File: config.mk
export PLATFORM = asap7
export DESIGN_NAME = tx_framer
export DESIGN_NICKNAME = d
export VERILOG_FILES = /design/src/rtl/eth_tx_pkg.sv /design/src/rtl/tx_skid_reg.sv /design/src/rtl/tx_framer.sv
export SDC_FILE = /design/constraint.sdc
export NUM_CORES = 1
export LEC_CHECK = 0
export BUFFER_PORTS_ARGS = -buffer_cell BUFx2_ASAP7_75t_R
export CAP_MARGIN = 20
export CORE_UTILIZATION = 55
export CORNER = TC
export CTS_CLUSTER_SIZE = 8
export DETAILED_ROUTE_END_ITERATION = 12
export GPL_TIMING_DRIVEN = 0
export PLACE_DENSITY = 0.88
export SLEW_MARGIN = 10
export SYNTH_ARGS = -nofsm -noshare
export SYNTH_HDL_FRONTEND = slang
export SYNTH_HIERARCHICAL = 1
export SYNTH_MINIMUM_KEEP_SIZE = 0
export SYNTH_SLANG_ARGS = --single-unit
export TNS_END_PERCENT = 5
File: constraint.sdc
# times in ps, capacitances in fF
create_clock -name clk -period 490 [get_ports clk]
set_input_delay 24.5 -clock clk [delete_from_list [all_inputs] [get_ports clk]]
set_output_delay 24.5 -clock clk [all_outputs]
set_load 2 [all_outputs]
File: src/rtl/eth_tx_pkg.sv
// Shared definitions for the Ethernet transmit path: framer state encoding
// and the default frame-size / inter-frame-gap limits.
package eth_tx_pkg;

  localparam int DEF_MIN_LEN = 60;    // shortest frame on the wire, in beats
  localparam int DEF_MAX_LEN = 1514;  // longest legal payload, in beats
  localparam int DEF_IFG     = 2;     // idle cycles forced after each frame

  typedef enum logic [1:0] {
    ST_IDLE,
    ST_SEND,
    ST_PAD,
    ST_GAP
  } tx_state_t;

endpackage

File: src/rtl/tx_skid_reg.sv
// Two-entry skid register. Holds buffer read data that is already in flight
// when the MAC stalls; entry 0 is the beat currently presented downstream.
module tx_skid_reg #(
  parameter int DATA_W = 8
) (
  input  logic              clk,
  input  logic              rst_n,
  input  logic              push,
  input  logic [DATA_W-1:0] push_data,
  input  logic              pop,
  output logic [DATA_W-1:0] head,
  output logic [1:0]        count
);

  logic [DATA_W-1:0] ent0;
  logic [DATA_W-1:0] ent1;

  // Entry storage: shift on pop, fill the first free slot on push.
  // NOTE: the entries are deliberately not reset; the occupancy count is, and
  // the framer masks the data output whenever the register is empty.
  always_ff @(posedge clk) begin
    if (pop) begin
      if (push && (count == 2'd1)) ent0 <= push_data;
      else                         ent0 <= ent1;
      if (push)                    ent1 <= push_data;
    end else if (push) begin
      if (count == 2'd0) ent0 <= push_data;
      else               ent1 <= push_data;
    end
  end

  // Occupancy: the caller never pops when empty or pushes when full.
  always_ff @(posedge clk or negedge rst_n) begin
    if (!rst_n)            count <= 2'd0;
    else if (push && !pop) count <= count + 2'd1;
    else if (pop && !push) count <= count - 2'd1;
  end

  assign head = ent0;

endmodule

File: src/rtl/tx_framer.sv
// Transmit framer: pulls payload beats from a buffer, streams them to the MAC
// with ready/valid flow control, optionally zero-pads short frames up to
// MIN_LEN, then enforces an inter-frame gap.
module tx_framer
  import eth_tx_pkg::*;
#(
  parameter int DATA_W  = 8,
  parameter int LEN_W   = 16,
  parameter int MIN_LEN = DEF_MIN_LEN,
  parameter int MAX_LEN = DEF_MAX_LEN,
  parameter int IFG     = DEF_IFG
) (
  input  logic              clk,
  input  logic              rst,
  input  logic              frm_start,
  input  logic [LEN_W-1:0]  frm_len,
  input  logic              pad_en,
  input  logic [DATA_W-1:0] buf_data,
  input  logic              buf_empty,
  output logic              buf_rd,
  input  logic              tx_mac_ready,
  output logic [DATA_W-1:0] tx_data_o,
  output logic              valid_flag,
  output logic              last_byte,
  output logic              busy,
  output logic              frm_done,
  output logic              frm_err
);

  tx_state_t         state, state_nx;
  logic [LEN_W-1:0]  len_q, rd_cnt, sent_cnt;
  logic              pad_q, rd_q, err_q;
  logic [7:0]        gap_cnt;
  logic [1:0]        occ;
  logic [DATA_W-1:0] head;
  logic [2:0]        fill;
  logic              legal, xfer, skid_pop, do_pad, pay_last, pad_last;

  // Data returned by the buffer one cycle after each pop lands in the skid.
  tx_skid_reg #(.DATA_W(DATA_W)) u_skid (
    .clk       (clk),
    .rst_n     (rst),
    .push      (rd_q),
    .push_data (buf_data),
    .pop       (skid_pop),
    .head      (head),
    .count     (occ)
  );

  // Output beat, transfer handshake and buffer read credit.
  always_comb begin
    legal      = (frm_len != '0) && (frm_len <= LEN_W'(MAX_LEN));
    do_pad     = pad_q && (len_q < LEN_W'(MIN_LEN));
    pay_last   = (sent_cnt == len_q - LEN_W'(1));
    pad_last   = (sent_cnt == LEN_W'(MIN_LEN - 1));
    valid_flag = ((state == ST_SEND) && (occ != 2'd0)) || (state == ST_PAD);
    last_byte  = ((state == ST_SEND) && (occ != 2'd0) && pay_last && !do_pad) ||
                 ((state == ST_PAD) && pad_last);
    tx_data_o  = ((state == ST_SEND) && (occ != 2'd0)) ? head : '0;
    xfer       = valid_flag && tx_mac_ready;
    skid_pop   = xfer && (state == ST_SEND);
    // Entries held after this edge including the read in flight; a new read
    // is safe only if its data will still find a free slot.
    fill       = 3'(occ) + 3'(rd_q) - 3'(skid_pop);
    buf_rd     = (state == ST_SEND) && !buf_empty && (rd_cnt < len_q) && (fill <= 3'd1);
    frm_done   = xfer && last_byte;
    busy       = (state != ST_IDLE);
    frm_err    = err_q;
  end

  // Next-state selection.
  // NOTE: state_nx gets a default first so no branch leaves it unassigned,
  // which would otherwise infer a latch.
  always_comb begin
    state_nx = state;
    case (state)
      ST_IDLE: if (frm_start && legal)   state_nx = ST_SEND;
      ST_SEND: if (skid_pop && pay_last) state_nx = do_pad ? ST_PAD : ST_GAP;
      ST_PAD:  if (xfer && pad_last)     state_nx = ST_GAP;
      ST_GAP:  if (gap_cnt == 8'(IFG - 1)) state_nx = ST_IDLE;
      default: state_nx = ST_IDLE;
    endcase
  end

  // State register.
  // NOTE: sequential state uses non-blocking assignments so every flop
  // samples pre-edge values regardless of block ordering.
  always_ff @(posedge clk or negedge rst) begin
    if (!rst) state <= ST_IDLE;
    else      state <= state_nx;
  end

  // Request latch, beat counters, gap timer and error pulse.
  always_ff @(posedge clk or negedge rst) begin
    if (!rst) begin
      len_q    <= '0;
      pad_q    <= 1'b0;
      rd_cnt   <= '0;
      sent_cnt <= '0;
      rd_q     <= 1'b0;
      err_q    <= 1'b0;
      gap_cnt  <= 8'd0;
    end else begin
      rd_q  <= buf_rd;
      err_q <= (state == ST_IDLE) && frm_start && !legal;
      if ((state == ST_IDLE) && frm_start && legal) begin
        len_q    <= frm_len;
        pad_q    <= pad_en;
        rd_cnt   <= '0;
        sent_cnt <= '0;
      end else begin
        if (buf_rd) rd_cnt   <= rd_cnt + LEN_W'(1);
        if (xfer)   sent_cnt <= sent_cnt + LEN_W'(1);
      end
      gap_cnt <= (state == ST_GAP) ? gap_cnt + 8'd1 : 8'd0;
    end
  end

endmodule

* Yosys cells after proc, flatten, opt, wreduce, memory -nomap -nowiden
Index checks and enable logic that the tools add are counted.
Cells by class: add/sub/neg operators 8, $lt $le $gt $ge 4, equality and inequality tests 12, muxes and demuxes 22, reductions and logical operators 41
Operators with widths (number):
- 8-bit 2-to-1 mux | 10
- 16-bit 2-to-1 mux | 4
- 16-bit by 1-bit adder with 16-bit output (second input constant) | 2
- 1-bit logical AND | 21
- 16-bit == test | 1
- 16-bit by 6-bit == test with 1-bit output (second input constant) | 1
- 16-bit by 11-bit less-or-equal comparator with 1-bit output (second input constant) | 1
- 16-bit < comparator | 1
- 16-bit by 6-bit < comparator with 1-bit output (second input constant) | 1
- 16-bit nonzero test | 1
- 16-bit by 1-bit subtractor with 16-bit output (second input constant) | 1
- 2-bit nonzero test | 7
- 2-bit 2-to-1 mux | 6
- 8-bit by 1-bit adder with 8-bit output (second input constant) | 1
- 8-bit by 1-bit == test with 1-bit output (second input constant) | 1
- 2-bit one-hot mux with 4 select lines | 1
- 2-bit != test (second input constant) | 3
- 1-bit zero test | 5
- 2-bit by 1-bit == test with 1-bit output (second input constant) | 2
- 2-bit == test (second input constant) | 2
- 2-bit zero test | 2
- 2-bit by 1-bit != test with 1-bit output (second input constant) | 2
- 2-bit AND reduction | 2
- 4-bit AND reduction | 1
- 7 further kinds | 8
Storage, ports and cells: register bits 79, output and inout port bits 14

* Longest topological paths before layout
word-level depth 10, mapped depth 11

* Cells and area by module
Netlist, hierarchy kept.
Modules (own cells, without submodules):
- tx_framer | times used 1, cells an instance 436, area an instance 61.280 um^2, seq. area each 23.124 um^2
- tx_skid_reg | times used 1, cells an instance 88, area an instance 12.539 um^2, seq. area each 5.424 um^2

* Worst setup path after synthesis
Ideal clock, no wire load.
kind register to register, start reg rd_cnt[1], end reg rd_cnt[14], library setup time 24.6 ps, arrival time 359.8 ps, required time 465.4 ps, path slack 105.6 ps, cell stages (with the launch flop) 9, path buffers 1, clock period less this slack 384.4 ps, cells stage by stage DFFASRHQNx1 -> OR4x1 -> OR3x1 -> OR2x2 -> OR3x1 -> BUFx3 -> OR5x1 -> OR5x1 -> OAI21x1
Between the ends: word-level cells in the longest chain between the ends 4, elaborated cells on any way between the ends 7, those cells by class add/sub: 1; order compare: 1; mux: 2; reduce/logical: 3
Ends and longest elaborated chain:
- from (decl) | line tx_framer.sv:31 | logic [LEN_W-1:0] len_q, rd_cnt, sent_cnt;
- from (signal assigned) | line tx_framer.sv:112 | if (buf_rd) rd_cnt <= rd_cnt + LEN_W'(1);
- 16-bit < comparator | line tx_framer.sv:65 | buf_rd = (state == ST_SEND) && !buf_empty && (rd_cnt < len_q) && (fill <= 3'd1);
- 1-bit logical AND (2 in a row) | line tx_framer.sv:65
- 2-bit nonzero test (no source line)
Parallel ways exist; a longest one is shown, timed or not. The select of a mux whose other input is x is not followed. A chain may end at the register's enable or synchronous reset.

* Worst setup path after layout
start reg len_q[2], end out frm_done
Between the ends: word-level cells in the longest chain between the ends 6, elaborated cells on any way between the ends 9, those cells by class add/sub: 1; order compare: 1; eq/ne: 1; reduce/logical: 6
Ends and longest elaborated chain:
- from (decl) | line tx_framer.sv:31
- from (signal assigned) | line tx_framer.sv:107 | len_q <= frm_len;
- 16-bit by 1-bit subtractor with 16-bit output / 16-bit by 6-bit < comparator with 1-bit output (equally long branches) | line tx_framer.sv:54, tx_framer.sv:53
- 16-bit == test / 1-bit logical AND (equally long branches) | line tx_framer.sv:54, tx_framer.sv:53
- 1-bit logical AND / 1-bit zero test (equally long branches) | line tx_framer.sv:57 | last_byte = ((state == ST_SEND) && (occ != 2'd0) && pay_last && !do_pad) ||
- 1-bit logical AND * | line tx_framer.sv:57
- 1-bit logical OR * | line tx_framer.sv:57
- 1-bit logical AND * | line tx_framer.sv:66 | frm_done = xfer && last_byte;
- to (decl) | line tx_framer.sv:26 | output logic frm_done,
Mark *: on every way between the ends. The rest lies on a longest branch, timed or not.

==> out/metrics.yaml <==
final_net_count: 720
drive_gt1_share_pct: 41.44
holdWs_ps: 3.630
total_power_mw: 0.4331
synthTopCellsByArea: "DFFASRHQNx1, XNOR2x2, DFFHQNx1, NAND2x1, OA21x2"
fin_area_um2: 89.30
cts.sinks: 79
worst_slack_ps: 18.36
avgViaCountPerCell: 6.983
synth-async-reset-ratio_pct: 79.75
grt_overflow: 0
crit_path_frequent_cell: "BUFx2"
synth_largest_area_cell: "DFFASRHQNx1"
drt-total-wl_mm: 1.443
synth_seq_area_share_pct: 38.67
end_kind: "primary output"
ctsHtreeMaxLevel: 3
leakagePower_nw: 75.49
powerDensity_mw_per_mm2: 4850
cts_resized: 0
finalMaxSlewViolations: 0
cts_buffers: 9
fin_skew_ps: 5.504
drt_first_pass_iters: 4
fin_crit_ps: 471.6
max_slew_margin_pct: 75.30
yosys_warnings: 33
place_area_um2: 82.07
setup-violations-final: 0
drv_cap: 0
start_util_pct: 56.33
layout_commonest_cell: "BUFx2"
avgSynthCellArea_um2: 0.1409
cts-root-buf: "BUFx4"
syn_inst: 524
tns_ps: 0
grt_first_pass_wirelength_mm: 2.318
power.switching_mw: 0.1501
pwr-share-comb_pct: 25.8
cts_tree: "built"
synth_area_um2: 73.82
cp_cell_sequence: "BUFx2 -> AND5x2 -> AND5x1 -> XNOR2x2 -> OR3x1 -> OR5x1 -> OAI21x1 -> AND2x2 -> BUFx2"
grt_pass1_vias: 5045
syn_to_final_growth_pct: 20.97
worstPathMaxFanout: 9
status: "complete, no violations"
drtAntennaViolNets: 0
worstSetupPathType: "reg2out"
track_usage_pct: 9.820
start_kind: "register"
die-area_um2: 184.6
ys_seq_elements: 79
seqCellArea_um2: 28.55
hold_class: "in2reg"
synth_top_area_share_pct: 32.35
die_h_um: 13.59
hold_violations: 0
arrival_ps: 447
hpwl_mm: 1.043
swShare_pct: 34.65
grt_max_degree: 64
p_clk_share_pct: 29.8
nFillCells: 635
post-route-drc-count: 0
die_w_um: 13.59
grt_setup_unrepaired: "false"
synth_ff_type: "DFFASRHQNx1"
gp_congestion: 0.5629
place_ws_ps: 87.13
core_area_um2: 131.0
synth_cell_types: 38
wl_per_cell_um: 1.852
rows: 42
multiInputGateArea_um2: 40.63
portBuffers: 43
clock_latency_ps: 68
pwr-share-seq_pct: 44.5
drt_first_iter_violations: 175
io_pins: 44
layout_common_cells: "BUFx2, DFFASRHQNx1, TIEHIx1"
clock.fmax_mhz: 2120
antenna_cells: 0
cp.required_ps: 466
power.internal_mw: 0.2830
irDropWorstVdd_uv: 1720
cpPeakStageDelay_ps: 58
worst_pin_slew_ps: 79.03
final.period_utilization_pct: 96.25
clkTransAtPathRegs_ps: 29
vias: 5440
cts.path.max_buffers: 2
crit_path_top_delay_cell: "DFFASRHQNx1"
-- layout make-up --
| cell class | count | share of cell area, % |
|---|---|---|
| multi-input cells | 367 | 45.50 |
| flip-flops and latches | 79 | 31.97 |
| repair buffers | 94 | 8.229 |
| tie cells | 63 | 3.086 |
| well taps | 84 | 2.743 |
| plain buffers | 25 | 2.596 |
| inverters | 51 | 2.498 |
| clock inverters | 7 | 2.351 |
| clock buffers | 9 | 1.029 |
-- synthesized netlist by cell type, types with 16 or more instances --
cell         number
NAND2x1          53
AO21x1           18
INVx1            51
DFFHQNx1         16
XNOR2x2          32
AND3x1           30
OA21x2           34
AND2x2           35
OR3x1            24
BUFx2            19
DFFASRHQNx1      63
-- per-layer routing --
layer	vias to the layer above	global-route usage [%]	routed length, µm
M1	2078	-	-
M2	3005	21.51	513
M3	317	20.37	735
M4	40	2.505	153
M5	0	3.583	42
M6	0	0	0
M7	-	0	0
-- registers in the layout, summed over array words and instances (netlist names) --
signal / cells
u_skid/head: 8
frm_err: 1
sent_cnt: 16
gap_cnt: 8
len_q: 16
pad_q: 1
u_skid/count: 2
state: 2
rd_cnt: 16
u_skid/ent1: 8
rd_q: 1
-- worst max-delay path, delay by kind of cell, from the launching register on --
kind | cells | cell delay [ps]
XOR/XNOR | 1 | 36
buffers and inverters | 2 | 54
AO/OA/AOI/OAI | 1 | 23
AND/OR/NAND/NOR | 5 | 205
flip-flops | 1 | 58
-- path summary, 6_finish.rpt --
| check | from | end | slack, ps | cells after the start |
|---|---|---|---|---|
| min | tx_mac_ready | state[1] | 4 | 4 |
| min in group asynchronous | rst | rd_cnt[5] | 16 | 5 |
| max in group asynchronous | rst | gap_cnt[7] | 416 | 6 |
| min reg2reg | u_skid/head[3] | u_skid/head[3] | 52 | 1 |
| max | len_q[2] | frm_done | 18 | 9 |
| max reg2reg | u_skid/count[1] | sent_cnt[15] | 82 | 8 |
-- power groups by stage --
stage,sequential [mW],combinational [mW],clock (mW)
2_1_floorplan,0.194,0.0886,0
4_1_cts,0.193,0.109,0.129
6_report,0.193,0.112,0.129
3_5_place_dp,0.198,0.103,0
5_1_grt,0.194,0.116,0.136
3_3_place_gp,0.198,0.100,0
-- logic make-up (layout without fill, tap and decap cells) --
logic type | after synthesis | in the layout | synth area share, %
compound gates | 97 | 97 | 16.31
xor+xnor | 44 | 44 | 9.560
fa+ha+maj | 4 | 4 | 0.7110
buf+inv | 76 | 186 | 6.162
flops | 79 | 79 | 38.67
other cells | 2 | 63 | 0.1185
simple gates | 222 | 222 | 28.46
-- timing repair --
| item | in CTS | in global routing |
|---|---|---|
| endpoints found under the setup margin | 0 | 1 |
| hold buffers | 41 | 4 |
| hold endpoints to repair | 29 | 16 |
| setup buffers | 0 | 4 |
-- through the flow --
stage | cells | utilization (%)
floorplan | 585 | -
global placement | 712 | 62.63
detailed placement | 712 | 62.63
CTS | 769 | 67.21
global route | 779 | 68.15
finish | 779 | 68.15
Note: power is estimated with default switching activity, not from simulation.
